### config.mk
export PLATFORM = ihp-sg13g2
export DESIGN_NAME = muldiv_unit
export DESIGN_NICKNAME = d
export VERILOG_FILES = /design/src/rtl/muldiv_unit.sv
export SDC_FILE = /design/constraint.sdc
export NUM_CORES = 1
export LEC_CHECK = 0
export BUFFER_PORTS_ARGS = -buffer_cell sg13g2_buf_2
export CAP_MARGIN = 10
export CORE_MARGIN = 22
export CORE_UTILIZATION = 33
export CTS_BUF_LIST = sg13g2_buf_4 sg13g2_buf_8 sg13g2_buf_16
export CTS_CLUSTER_SIZE = 8
export DETAILED_ROUTE_END_ITERATION = 8
export SLEW_MARGIN = 20
export SYNTH_ARGS = -nofsm -noshare
export SYNTH_HDL_FRONTEND = slang
export SYNTH_SLANG_ARGS = --single-unit
export TNS_END_PERCENT = 20
### constraint.sdc
create_clock -name clk -period 2.8 [get_ports clk]
set_input_delay 0.14 -clock clk [delete_from_list [all_inputs] [get_ports clk]]
set_output_delay 0.14 -clock clk [all_outputs]
set_load 0.005 [all_outputs]
### src/rtl/muldiv_unit.sv
// Iterative RV32/64 M-extension multiply/divide unit.
// Radix-2 shift-add multiply, restoring divide, optional sign-fix cycle.
module muldiv_unit #(
  parameter int XLEN       = 32,
  parameter int SIGNED_FIX = 1
) (
  input  logic            clk,
  input  logic            rst_n,
  input  logic            in_valid,
  output logic            in_ready,
  input  logic [2:0]      func3,
  input  logic [XLEN-1:0] op1,
  input  logic [XLEN-1:0] op2,
  input  logic            kill,
  output logic            out_valid,
  input  logic            out_ready,
  output logic [XLEN-1:0] result,
  output logic            busy
);

  localparam int CW = $clog2(XLEN);

  typedef enum logic [1:0] {IDLE, CALC, FIX, DONE} state_t;

  state_t              state, state_nx;
  logic [CW-1:0]       cnt;
  logic [2*XLEN-1:0]   acc;
  logic [XLEN-1:0]     dvs;
  logic [XLEN-1:0]     res_q;
  logic [2:0]          op;
  logic                neg;

  logic                accept, byp, last;
  logic                sg1, sg2, s1, s2, neg_in;
  logic [XLEN-1:0]     mag1, mag2, byp_res;
  logic                div_zero, div_ovf;
  logic [2*XLEN-1:0]   st_in, st_out;
  logic [XLEN-1:0]     st_b;
  logic                st_div;
  logic [XLEN:0]       sum, rsh, diff;

  function automatic logic [XLEN-1:0] fin(
    input logic [2*XLEN-1:0] v,
    input logic [2:0]        f,
    input logic              n
  );
    logic [2*XLEN-1:0] p;
    logic [XLEN-1:0]   h;
    if (!f[2]) begin
      p = n ? -v : v;
      h = (f[1:0] == 2'b00) ? p[XLEN-1:0] : p[2*XLEN-1:XLEN];
      return h;
    end
    h = f[1] ? v[2*XLEN-1:XLEN] : v[XLEN-1:0];
    return n ? -h : h;
  endfunction

  assign in_ready  = (state == IDLE);
  assign busy      = (state != IDLE);
  assign out_valid = (state == DONE);
  assign result    = out_valid ? res_q : '0;
  assign accept    = in_valid && in_ready && !kill;
  assign last      = (cnt == CW'(1));

  // Operand conditioning: magnitudes plus sign of the final result
  always_comb begin
    sg1      = (func3 == 3'b001) || (func3 == 3'b010) ||
               (func3 == 3'b100) || (func3 == 3'b110);
    sg2      = (func3 == 3'b001) || (func3 == 3'b100) ||
               (func3 == 3'b110);
    s1       = sg1 && op1[XLEN-1];
    s2       = sg2 && op2[XLEN-1];
    mag1     = s1 ? -op1 : op1;
    mag2     = s2 ? -op2 : op2;
    neg_in   = (func3[2] && func3[1]) ? s1 : (s1 ^ s2);
    div_zero = func3[2] && (op2 == '0);
    div_ovf  = func3[2] && !func3[0] && (&op2) &&
               (op1 == {1'b1, {(XLEN-1){1'b0}}});
    byp      = div_zero || div_ovf;
    byp_res  = '0;
    if (div_zero)
      byp_res = func3[1] ? op1 : '1;
    else if (div_ovf)
      byp_res = func3[1] ? '0 : op1;
  end

  // One radix-2 step; the accept edge performs the first one
  always_comb begin
    st_in  = in_ready ? {{XLEN{1'b0}}, mag1} : acc;
    st_b   = in_ready ? mag2 : dvs;
    st_div = in_ready ? func3[2] : op[2];
    sum    = {1'b0, st_in[2*XLEN-1:XLEN]} +
             (st_in[0] ? {1'b0, st_b} : '0);
    rsh    = st_in[2*XLEN-1:XLEN-1];
    diff   = rsh - {1'b0, st_b};
    st_out = {sum, st_in[XLEN-1:1]};
    if (st_div) begin
      if (rsh >= {1'b0, st_b})
        st_out = {diff[XLEN-1:0], st_in[XLEN-2:0], 1'b1};
      else
        st_out = {rsh[XLEN-1:0], st_in[XLEN-2:0], 1'b0};
    end
  end

  always_comb begin
    state_nx = state;
    unique case (state)
      IDLE: if (accept) state_nx = byp ? DONE : CALC;
      CALC: begin
        if (kill)
          state_nx = IDLE;
        else if (last)
          state_nx = (SIGNED_FIX != 0) ? FIX : DONE;
      end
      FIX:  state_nx = kill ? IDLE : DONE;
      DONE: if (kill || out_ready) state_nx = IDLE;
      default: state_nx = IDLE;
    endcase
  end

  always_ff @(posedge clk or negedge rst_n) begin
    if (!rst_n) begin
      state <= IDLE;
      cnt   <= '0;
      acc   <= '0;
      dvs   <= '0;
      op    <= '0;
      neg   <= 1'b0;
      res_q <= '0;
    end else begin
      state <= state_nx;
      unique case (1'b1)
        accept && byp: res_q <= byp_res;
        accept && !byp: begin
          acc <= st_out;
          dvs <= mag2;
          op  <= func3;
          neg <= neg_in;
          cnt <= CW'(XLEN-1);
        end
        (state == CALC) && !kill: begin
          acc <= st_out;
          cnt <= cnt - CW'(1);
          if (last && SIGNED_FIX == 0)
            res_q <= fin(st_out, op, neg);
        end
        (state == FIX) && !kill: res_q <= fin(acc, op, neg);
        default: ;
      endcase
    end
  end

endmodule

==> results of run 1 <==
-- cell families (layout without fill, tap and decap cells) --
| family | count (synthesis) | in the layout | share of synthesized area, % |
|---|---|---|---|
| buffers and inverters | 460 | 740 | 12.0 |
| flip-flops | 139 | 139 | 21.3 |
| multiplexers | 68 | 68 | 3.86 |
| AND/OR/NAND/NOR | 1096 | 1096 | 30.3 |
| AO/OA/AOI/OAI | 674 | 674 | 21.1 |
| XOR/XNOR | 252 | 252 | 11.4 |
-- metrics by stage --
stage          hold slack (ns)  utilization, %  TNS, ns  total power (uW)
2_1_floorplan            0.237               -        0             12100
3_3_place_gp             0.302            34.7  -0.0983             15100
3_5_place_dp             0.304            34.7    -1.11             15100
4_1_cts                 0.0683            37.0        0             18700
5_1_grt                 0.0987            37.2   -0.103             20200
6_report                 0.102            37.2        0             19100
-- area by class of cell --
class | instances | area (sq um) | share of cell area, %
Timing Repair Buffer | 601 | 4990 | 13.9
Clock inverter | 11 | 59.9 | 0.167
Sequential cell | 139 | 6810 | 19.0
Inverter | 79 | 443 | 1.23
Clock buffer | 49 | 2220 | 6.19
Multi-Input combinational cell | 2090 | 21400 | 59.5
-- synthesized netlist by cell type, drive strengths merged, types with 44 or more instances --
master / instances / area share [%]
a21oi: 241 / 6.8
a221oi: 74 / 3.4
a22oi: 44 / 1.5
and2: 87 / 2.5
buf: 381 / 11
dfrbpq: 139 / 21
inv: 79 / 1.4
mux2: 68 / 3.9
nand2: 280 / 6.4
nand2b: 61 / 1.7
nand3: 85 / 2.4
nor2: 238 / 5.4
nor2b: 54 / 1.5
nor3: 91 / 2.7
o21ai: 277 / 7.9
xnor2: 185 / 8.4
xor2: 67 / 3.0
-- power groups by stage --
stage          Sequential (uW)  Combinational [uW]  Clock (uW)
2_1_floorplan             4050                8040           0
3_3_place_gp              4690               10400           0
3_5_place_dp              4710               10400           0
4_1_cts                   4690               10500        3510
5_1_grt                   4810               11800        3620
6_report                  4720               10900        3520
-- flip-flops by register name, summed over array words and instances (netlist names) --
register  count
acc          64
cnt           5
dvs          32
neg           1
op            3
res_q        32
state         2
-- worst max-delay path by stage --
stage,from,endpoint,cells past startpoint,slack [ns]
after global placement,func3[1],acc[58],17,-0.03
after global routing,state[1],acc[62],20,-0.04
final,acc[34],acc[53],16,0.15
after floorplan,op2[1],acc[39],23,0.21
after detailed placement,func3[1],acc[47],17,-0.12
after CTS,state[0],acc[47],16,0.03
-- timing repair --
item | CTS | global route
setup endpoints to repair | 0 | 36
setup buffers | 0 | 11
gates resized for setup | 0 | 25
-- metal layers --
layer   GRT usage [%]  vias up
Metal2           17.5     9055
Metal4         0.0970       24
Metal1              -     9743
Metal5          0.105        -
Metal3           18.3      540
-- worst max-delay path, delay by kind of cell (launching register included) --
family	cells	cell delay, ns
flip-flops	1	0.26
AND/OR/NAND/NOR	3	0.38
XOR/XNOR	1	0.15
AO/OA/AOI/OAI	8	1.18
buffers and inverters	4	0.54
==> summary.log, run 1 <==
INFO  status         status=complete, but fails checks
INFO  status         failed_checks=fanout limit
INFO  global_route   first_global_vias=19500
INFO  logic_synthesis syn_area=32000squm
INFO  finish         drive_gt1_share=9.43%
INFO  floorplan      coreArea=96400squm
INFO  timing         final.setup_skew=0.00959ns
INFO  detailed_routing detail_route.wirelength.metal2=36700um
INFO  worst_setup_path cp_max_fo=8
INFO  finish         final_common_cell=buf_1
INFO  timing         final.setup.worst_slack=0.152ns
INFO  detailed_routing post_drt_via_cell_ratio=6.52
INFO  clocking       clock_insertion_delay_at_the_later_pin_of_the_skew_report=0.30ns
INFO  detailed_routing metal4_wire_length=3100um
INFO  place          hpwlAfterDp=74700um
INFO  worst_setup_path cp.arrival=2.83ns
INFO  power_and_ir_drop seqPwrFrac=24.7%
INFO  worst_setup_path reg2reg_to=acc[53]
INFO  clocking       cts_tree=done
INFO  finish         final_area=35900squm
INFO  worst_setup_path worstReg2RegStart=acc[34]
INFO  worst_hold_path worstHoldPathCells=3
INFO  place          portBuffers=106
INFO  clocking       holdBufCountCts=0
INFO  power_and_ir_drop pwr-share-clk=18.5%
INFO  clocking       clk_sinks=139
INFO  clocking       cts_inserted_buffers=49
INFO  logic_synthesis synth_cell_types=36
INFO  worst_setup_path crit_slowest_cell=a221oi_1
INFO  timing         crit_path_time_final=2.65ns
INFO  floorplan      die_w=355um
INFO  worst_setup_path crit_type=flip-flop to flip-flop
INFO  floorplan      die-height=355um
INFO  timing         fmaxAchievable=0.378GHz
INFO  timing         final-hold-violation-count=0
INFO  finish         layout_overhead_on_the_synthesized_area=12.4%
INFO  floorplan      floorplan.die_area=126000squm
INFO  place          gp_congestion=0.531
INFO  worst_setup_path reg2reg_depth=16
INFO  finish         num-nets-final=3032
INFO  worst_setup_path slowest_delay=0.29ns
INFO  worst_setup_path cp_common_cell=a221oi_1
INFO  worst_hold_path hold-path-endpoint=dvs[20]
INFO  detailed_routing drtIter0Drc=1198
INFO  detailed_routing wire_per_inst=30.3um
INFO  detailed_routing metal3_length=49700um
INFO  timing         setup_violations=0
INFO  clocking       clock_pin_slew_worst_setup_and_hold_paths=0.02ns
INFO  global_route   global_route_wire_length_before_repair=133000um
INFO  place          detailed_place.area=33400squm
INFO  logic_synthesis synth-seq-cells=139
INFO  detailed_routing drt-total-wl=89900um
INFO  detailed_routing final_antenna_net_count=0
INFO  place          post-place-ws=-0.116ns
INFO  finish         final_cell_mix=408 x buf_1, 277 x o21ai_1, 276 x nand2_1
INFO  worst_setup_path setup.worst_path.end_class=flip-flop
INFO  global_route   groute.usage.overall=9.05%
INFO  worst_setup_path critical_path.startpoint_type=flip-flop
INFO  logic_synthesis yosys_most_used_dff=dfrbpq_1
INFO  detailed_routing remaining_drc_errors=0
INFO  worst_setup_path path_cells=buf_2 -> xnor2_1 -> a221oi_1 -> a221oi_1 -> a221oi_1 -> or3_1 -> a221oi_1 -> o21ai_1 -> buf_2 -> and2_2 -> buf_4 -> buf_1 -> nand2_1 -> o21ai_1 -> o21ai_1 -> a21o_1
INFO  power_and_ir_drop comb_power_share=56.9%
INFO  logic_synthesis synthesis.yosys.warnings=1
INFO  worst_hold_path startpoint_of_the_lowest_slack_hold_path=op2[20]
INFO  timing         period_share=94.6%
INFO  power_and_ir_drop cellPowerDensity=532nW/um^2
INFO  logic_synthesis synthesis.nets=2761
INFO  floorplan      fp-row-count=82
INFO  clocking       htreeDepth=5
INFO  global_route   grt-ovfl-total=0
INFO  worst_hold_path hold_path_class=primary input to flip-flop
INFO  timing         drv_fanout=1
INFO  floorplan      floorplan.tapcells=0
INFO  place          numPlacedInstances=2898
INFO  timing         rsz0062_at_grt=yes
INFO  detailed_routing dr.max_layer_used=Metal5
INFO  timing         relSlewSlack=81.1%
INFO  finish         antenna-diode-count=0
INFO  global_route   antenna_found_initial=0
INFO  worst_setup_path ff2ff_setup_slack=0.15ns
INFO  floorplan      floorplan.initialDensity=33.1%
INFO  clocking       clockBufferDepth=3
INFO  floorplan      top_level_ports=107
INFO  detailed_routing num_vias=19400
INFO  finish         nFillCells=6452
INFO  power_and_ir_drop internal_power=10900uW
INFO  timing         finalMaxSlewViolations=0
INFO  worst_setup_path required=2.98ns
INFO  finish         layout.cells.non_filler=2969
INFO  detailed_routing drt_pass1_iterations=5
INFO  logic_synthesis yosysSeqAreaShare=21.3%
INFO  logic_synthesis post_synthesis_cells=2689
INFO  run            cap_violations=0
INFO  logic_synthesis syn_area_per_cell=11.9squm
INFO  power_and_ir_drop cellLeakagePower=3.93uW
INFO  power_and_ir_drop net_switching_power=8220uW
INFO  global_route   grt_start_max_net_pins=17
INFO  power_and_ir_drop switching_share=43.0%
INFO  clocking       cts_root_buf=buf_16
INFO  timing         worst_slew_pin_tran=0.474ns
INFO  power_and_ir_drop power.ir.vdd_worst=23.0mV
No activity file was read; power rests on OpenSTA's default activity.
==> inputs of run 2 (changes only) <==
--- a/config.mk
+++ b/config.mk
@@ -8,10 +8,11 @@
 export BUFFER_PORTS_ARGS = -buffer_cell sg13g2_buf_2
 export CAP_MARGIN = 10
 export CORE_MARGIN = 22
-export CORE_UTILIZATION = 33
+export CORE_UTILIZATION = 65
 export CTS_BUF_LIST = sg13g2_buf_4 sg13g2_buf_8 sg13g2_buf_16
 export CTS_CLUSTER_SIZE = 8
 export DETAILED_ROUTE_END_ITERATION = 8
+export PLACE_DENSITY = 0.84
 export SLEW_MARGIN = 20
 export SYNTH_ARGS = -nofsm -noshare
 export SYNTH_HDL_FRONTEND = slang
==> run 2 against run 1 <==
The run still ends with fanout limit unresolved; register-to-register slack got worse by 0.07 ns; final area fell by 3.4%; via count increased by 6.5%; largest power group unchanged.
==> summary.log, run 2 (synthesis results as in run 1) <==
INFO  status         status=complete, but fails checks
INFO  status         failed_checks=fanout limit
INFO  finish         ff_latch_area=6810squm [about the same]
INFO  floorplan      coreArea=48500squm [-50%]
INFO  timing         crit_path_time_final=2.72ns [+0.0746 ns]
INFO  floorplan      die-height=266um [-25%]
INFO  clocking       cts_tree=done
INFO  global_route   groute.usage.overall=15.6% [+6.5 points]
INFO  timing         finalSetupTns=0ns [unchanged]
INFO  finish         layout_overhead_on_the_synthesized_area=8.51%
INFO  global_route   global_route_wire_length_before_repair=129000um [-3.1%]
INFO  floorplan      top_level_ports=107 [unchanged]
INFO  finish         number_of_flip_flops_under_the_largest_register_name=64 [unchanged]
INFO  global_route   first_global_vias=18900 [-3.3%]
INFO  floorplan      fp-row-count=58 [-29%]
INFO  clocking       clock_pin_slew_worst_setup_and_hold_paths=0.03ns [about the same]
INFO  timing         finalMaxSlewViolations=0 [unchanged]
INFO  finish         final_common_cell=buf_1
INFO  worst_hold_path worstHoldPathCells=3 [unchanged]
INFO  timing         final-hold-violation-count=0 [unchanged]
INFO  clocking       cts_root_buf=buf_8
INFO  worst_hold_path startpoint_of_the_lowest_slack_hold_path=op2[20]
INFO  worst_hold_path hold_path_class=primary input to flip-flop
INFO  clocking       clock_insertion_delay_at_the_later_pin_of_the_skew_report=0.38ns [+0.08 ns]
INFO  power_and_ir_drop cellLeakagePower=1.08uW [-73%]
INFO  timing         rsz0062_at_grt=yes
INFO  place          portBuffers=106 [unchanged]
INFO  finish         final_cell_mix=345 x buf_1, 277 x o21ai_1, 275 x nand2_1
INFO  timing         setup_violations=0 [unchanged]
INFO  worst_setup_path ff2ff_setup_slack=0.08ns [-0.07 ns]
INFO  floorplan      floorplan.initialDensity=65.9% [+33 points]
INFO  power_and_ir_drop finalPower=18100uW [-5.5%]
INFO  timing         relSlewSlack=80.0% [-1.1 points]
INFO  worst_setup_path required=3.04ns [+0.06 ns]
INFO  finish         antenna-diode-count=0 [unchanged]
INFO  timing         hold_slack=0.0492ns [-0.0525 ns]
INFO  floorplan      floorplan.die_area=70600squm [-44%]
INFO  detailed_routing num_vias=20600 [+6.5%]
INFO  finish         num-nets-final=2952 [-2.6%]
INFO  worst_setup_path crit_type=flip-flop to flip-flop
INFO  detailed_routing detail_route.wirelength.metal2=37300um [+1.6%]
INFO  worst_setup_path reg2reg_depth=17 [+1]
INFO  clocking       cts_inserted_buffers=49 [unchanged]
INFO  floorplan      floorplan.tapcells=0 [unchanged]
INFO  worst_setup_path critical_path.startpoint_type=flip-flop
INFO  timing         worst_slew_pin_tran=0.502ns [+0.0272 ns]
INFO  clocking       clockBufferDepth=3 [unchanged]
INFO  timing         final.setup_skew=0.00848ns [-0.00111 ns]
INFO  power_and_ir_drop power.ir.vdd_worst=16.7mV [-28%]
INFO  global_route   grt-ovfl-total=0 [unchanged]
INFO  worst_setup_path reg2reg_to=acc[36]
INFO  worst_setup_path cp.arrival=2.96ns [+0.13 ns]
INFO  worst_setup_path cp_max_fo=8 [unchanged]
INFO  worst_setup_path worstReg2RegStart=state[1]
INFO  finish         drive_gt1_share=9.38% [-0.050 points]
INFO  floorplan      die_w=266um [-25%]
INFO  detailed_routing drt_pass1_iterations=5 [unchanged]
INFO  clocking       htreeDepth=5 [unchanged]
INFO  worst_hold_path hold-path-endpoint=dvs[20]
INFO  place          hpwlAfterDp=68700um [-8.1%]
INFO  global_route   antenna_found_initial=0 [unchanged]
INFO  detailed_routing final_antenna_net_count=0 [unchanged]
INFO  finish         layout_top_registers=acc x64, dvs x32, res_q x32
INFO  finish         top_register=acc
INFO  finish         nFillCells=2363 [-63%]
INFO  worst_setup_path setup.worst_path.end_class=flip-flop
INFO  detailed_routing wire_per_inst=29.7um [-2.0%]
INFO  worst_setup_path worst_setup_path_startpoint=state[1]
INFO  timing         drv_fanout=1 [unchanged]
INFO  detailed_routing metal3_length=39300um [-21%]
INFO  timing         fmaxAchievable=0.367GHz [-2.7%]
INFO  run            cap_violations=0 [unchanged]
INFO  detailed_routing remaining_drc_errors=0 [unchanged]
INFO  detailed_routing drt-total-wl=85700um [-4.7%]
INFO  detailed_routing post_drt_via_cell_ratio=7.13 [+9.4%]
INFO  detailed_routing metal4_wire_length=8840um [+190%]
INFO  finish         area_taken_by_multi_input_logic_gates=21400squm [+0.20%]
INFO  power_and_ir_drop cellPowerDensity=521nW/um^2 [-2.1%]
INFO  place          gp_congestion=0.549 [+3.4%]
INFO  detailed_routing drtIter0Drc=1924 [+61%]
INFO  global_route   grt_start_max_net_pins=17 [unchanged]
INFO  clocking       clk_sinks=139 [unchanged]
INFO  timing         period_share=97.2% [+2.7 points]
-- run 2: cell count changes in the layout (fill, tap and decap cells not counted), sizes merged --
cell / previous run / this run
buf: 650 / 569
dlygate4sd3: 0 / 1
-- run 2: worst max-delay path by stage --
stage                   end  slack [ns]
floorplan           acc[39]        0.21
global placement    acc[51]       -0.05
detailed placement  acc[51]       -0.14
CTS                 acc[59]      0.0003
global route        acc[55]       -0.04
finish              acc[36]        0.08
-- run 2: where the power goes --
part | switching, uW | internal [uW]
clock network | 794 | 1710
registers | 831 | 3930
logic | 6430 | 4370
-- run 2: routing by layer --
metal   track usage (%)  up-vias  share of wire (%)
Metal5                0        -               0.26
Metal1                -     9591                  -
Metal4             1.13       33                 10
Metal2             37.6     9516                 44
Metal3             25.0     1473                 46
-- run 2: cell type report --
type	count	area share, %
inverters	79	1.28
flip-flops and latches	139	19.7
multi-input cells	2090	61.8
clock inverters	11	0.173
clock buffers	49	4.34
repair buffers	521	12.8
-- run 2: timing repair --
action                     4_1_cts  5_1_grt
hold endpoints to repair         1        0
hold buffers                     1        0
pin swaps                        3       36
setup endpoints to repair       12       39
gates resized for setup          3       55
setup buffers                    3       27
-- run 2: worst max-delay path, cell delays in order, from the launching register on --
cell	delay [ns]
dfrbpq_2	0.20
or2_2	0.20
buf_8	0.12
buf_2	0.11
buf_4	0.11
a221oi_1	0.25
a221oi_1	0.11
a221oi_1	0.22
or3_1	0.18
a221oi_1	0.10
buf_2	0.11
o21ai_1	0.20
and2_2	0.20
buf_8	0.10
nor2_2	0.04
xnor2_1	0.09
a221oi_1	0.20
a21oi_1	0.07
-- run 2: metrics by stage --
step                std cells  utilization [%]  setup slack [ns]  cell area, sq um
global placement         2798             67.2           -0.0513             32600
finish                   2889             71.5            0.0772             34700
floorplan                2689                -             0.206             32000
detailed placement       2798             67.2            -0.138             32600
CTS                      2862             70.5          0.000295             34200
global route             2889             71.5           -0.0363             34700
==> inputs of run 3 (changes only) <==
==> constraint.sdc (replaced) <==
create_clock -name clk -period 2.8 [get_ports clk]
set_input_delay 0.14 -clock clk [delete_from_list [all_inputs] [get_ports clk]]
set_output_delay 0.14 -clock clk [all_outputs]
set_load 0.02 [all_outputs]
==> run 3 against run 2 <==
The flow still finishes with violations (fanout limit); worst hold slack hardly changed; final area decreased by 0.18%; die area unchanged; total power decreased by 0.19%; routed wire length increased by 0.16%; clock skew rose by 0.0019 ns.
==> summary.log, run 3 (synthesis results as in run 1) <==
INFO  floorplan      floorplan.tapcells=0 [unchanged]
INFO  clocking       clockBufferDepth=3 [unchanged]
INFO  finish         final_cell_mix=339 x buf_1, 277 x o21ai_1, 275 x nand2_1
INFO  clocking       clock_insertion_delay_at_the_later_pin_of_the_skew_report=0.37ns [about the same]
INFO  global_route   grt-ovfl-total=0 [unchanged]
INFO  clocking       holdBufCountCts=0 [-1]
INFO  power_and_ir_drop cellPowerDensity=521nW/um^2 [about the same]
INFO  worst_setup_path setup.worst_path.end_class=flip-flop
INFO  timing         worst_slew_pin_tran=0.436ns [-0.0660 ns]
INFO  floorplan      floorplan.die_area=70600squm [unchanged]
INFO  worst_setup_path cp.arrival=2.94ns [-0.02 ns]
INFO  detailed_routing post_drt_via_cell_ratio=7.13 [-0.12%]
INFO  run            cap_violations=0 [unchanged]
INFO  finish         final_area=34600squm [-0.18%]
INFO  timing         rsz0062_at_grt=yes
INFO  floorplan      floorplan.initialDensity=65.9% [unchanged]
INFO  clocking       htreeDepth=5 [unchanged]
INFO  worst_setup_path required=3.04ns [about the same]
INFO  global_route   first_global_vias=18700 [-0.90%]
INFO  detailed_routing num_vias=20500 [-0.39%]
INFO  clocking       cts_inserted_buffers=49 [unchanged]
INFO  clocking       cts_tree=done
INFO  finish         top_register=acc
INFO  worst_hold_path hold_path_class=primary input to flip-flop
INFO  detailed_routing wire_per_inst=29.8um [+0.44%]
INFO  global_route   groute.usage.overall=15.5% [-0.064 points]
INFO  timing         finalMaxSlewViolations=0 [unchanged]
INFO  detailed_routing detail_route.wirelength.metal2=37200um [-0.35%]
INFO  clocking       clk_sinks=139 [unchanged]
INFO  timing         relSlewSlack=82.6% [+2.6 points]
INFO  finish         layout_top_registers=acc x64, dvs x32, res_q x32
INFO  global_route   global_route_wire_length_before_repair=129000um [-0.40%]
INFO  detailed_routing drt-total-wl=85800um [+0.16%]
INFO  floorplan      die_w=266um [unchanged]
INFO  global_route   grt_start_max_net_pins=17 [unchanged]
INFO  finish         number_of_flip_flops_under_the_largest_register_name=64 [unchanged]
INFO  clocking       cts_root_buf=buf_8
INFO  status         failed_checks=fanout limit
INFO  floorplan      coreArea=48500squm [unchanged]
INFO  finish         layout_overhead_on_the_synthesized_area=8.32%
INFO  place          detailed_place.area=32600squm [unchanged]
INFO  power_and_ir_drop power.ir.vdd_worst=14.4mV [-14%]
INFO  worst_hold_path worstHoldPathCells=4 [+1]
INFO  power_and_ir_drop cellLeakagePower=1.07uW [-0.25%]
INFO  timing         fmaxAchievable=0.369GHz [+0.58%]
INFO  timing         period_share=96.7% [-0.56 points]
INFO  floorplan      fp-row-count=58 [unchanged]
INFO  timing         crit_path_time_final=2.71ns [-0.0157 ns]
INFO  place          post-place-ws=-0.0870ns [+0.0511 ns]
INFO  timing         final.setup.worst_slack=0.0929ns [+0.0157 ns]
INFO  place          portBuffers=106 [unchanged]
INFO  timing         final-hold-violation-count=0 [unchanged]
INFO  detailed_routing remaining_drc_errors=0 [unchanged]
INFO  worst_setup_path crit_type=flip-flop to flip-flop
INFO  worst_setup_path reg2reg_depth=15 [-2]
INFO  finish         num-nets-final=2944 [-0.27%]
INFO  status         status=complete, but fails checks
INFO  finish         antenna-diode-count=0 [unchanged]
INFO  timing         setup_violations=0 [unchanged]
INFO  worst_setup_path critical_path.startpoint_type=flip-flop
INFO  finish         drive_gt1_share=9.41% [+0.026 points]
INFO  place          hpwlAfterDp=68500um [-0.24%]
INFO  place          gp_congestion=0.550 [+0.20%]
INFO  finish         final_common_cell=buf_1
INFO  detailed_routing final_antenna_net_count=0 [unchanged]
INFO  detailed_routing drtIter0Drc=2027 [+5.4%]
INFO  floorplan      top_level_ports=107 [unchanged]
INFO  worst_setup_path cp_max_fo=6 [-2]
INFO  global_route   antenna_found_initial=0 [unchanged]
INFO  floorplan      die-height=266um [unchanged]
INFO  timing         final.setup_skew=0.0104ns [+0.00194 ns]
INFO  detailed_routing metal3_length=38300um [-2.6%]
INFO  detailed_routing drt_pass1_iterations=5 [unchanged]
INFO  clocking       clock_pin_slew_worst_setup_and_hold_paths=0.03ns [about the same]
INFO  timing         drv_fanout=1 [unchanged]
INFO  finish         utilization=71.3% [-0.13 points]
INFO  detailed_routing metal4_wire_length=9510um [+7.6%]
[run 3: final cells by class]
type                    instances  area, sq um
clock inverters                11         59.9
fillers                      2405        13900
multi-input cells            2090        21400
flip-flops and latches        139         6810
repair buffers                513         4360
clock buffers                  49         1500
inverters                      79          443
[run 3: final timing paths]
path | start | endpoint | slack, ns
worst min register to register | cnt[1] | cnt[1] | 0.32
worst max register to register | acc[37] | res_q[30] | 0.09
worst max-delay path | acc[37] | res_q[30] | 0.09
min in group asynchronous | rst_n | dvs[12] | 0.19
worst min-delay path | kill | state[1] | 0.05
max in group asynchronous | rst_n | cnt[1] | 1.87
[run 3: power by group]
| group | switching (uW) | internal [uW] |
|---|---|---|
| clock network | 796 | 1710 |
| logic | 6420 | 4330 |
| registers | 836 | 3930 |
[run 3: worst max-delay path: stages, from the launching register on]
cell and delay, ns:
dfrbpq_1 0.26, mux2_1 0.22, nor4_2 0.18, nand4_1 0.13, buf_2 0.13, nor4_2 0.20, and4_1 0.23, nand2_1 0.10
or4_1 0.22, or2_1 0.17, nor3_2 0.13, nand2b_1 0.13, nand2_1 0.08, xnor2_1 0.08, a221oi_1 0.18, nand3_1 0.12
[run 3: layer usage]
metal,part of all wire (%),vias up,GRT usage [%]
Metal1,-,9573,-
Metal4,11,66,1.14
Metal5,0.97,-,0.173
Metal2,43,9364,37.6
Metal3,45,1529,24.7
[run 3: stage by stage]
stage | hold WS [ns] | setup TNS [ns] | std cells | total power (uW)
6_report | 0.0487 | 0 | 2881 | 18000
5_1_grt | 0.0142 | -0.305 | 2881 | 19000
4_1_cts | 0.0102 | 0 | 2858 | 17300
3_5_place_dp | 0.311 | -0.469 | 2798 | 14700
3_3_place_gp | 0.299 | -0.0794 | 2798 | 14400
2_1_floorplan | 0.237 | 0 | 2689 | 12100
[run 3: what timing repair did]
action                     in CTS  in global routing
hold endpoints to repair        0                  0
setup endpoints to repair       4                 37
gates resized for setup         2                 57
setup buffers                   0                 23
pin swaps                       2                 41
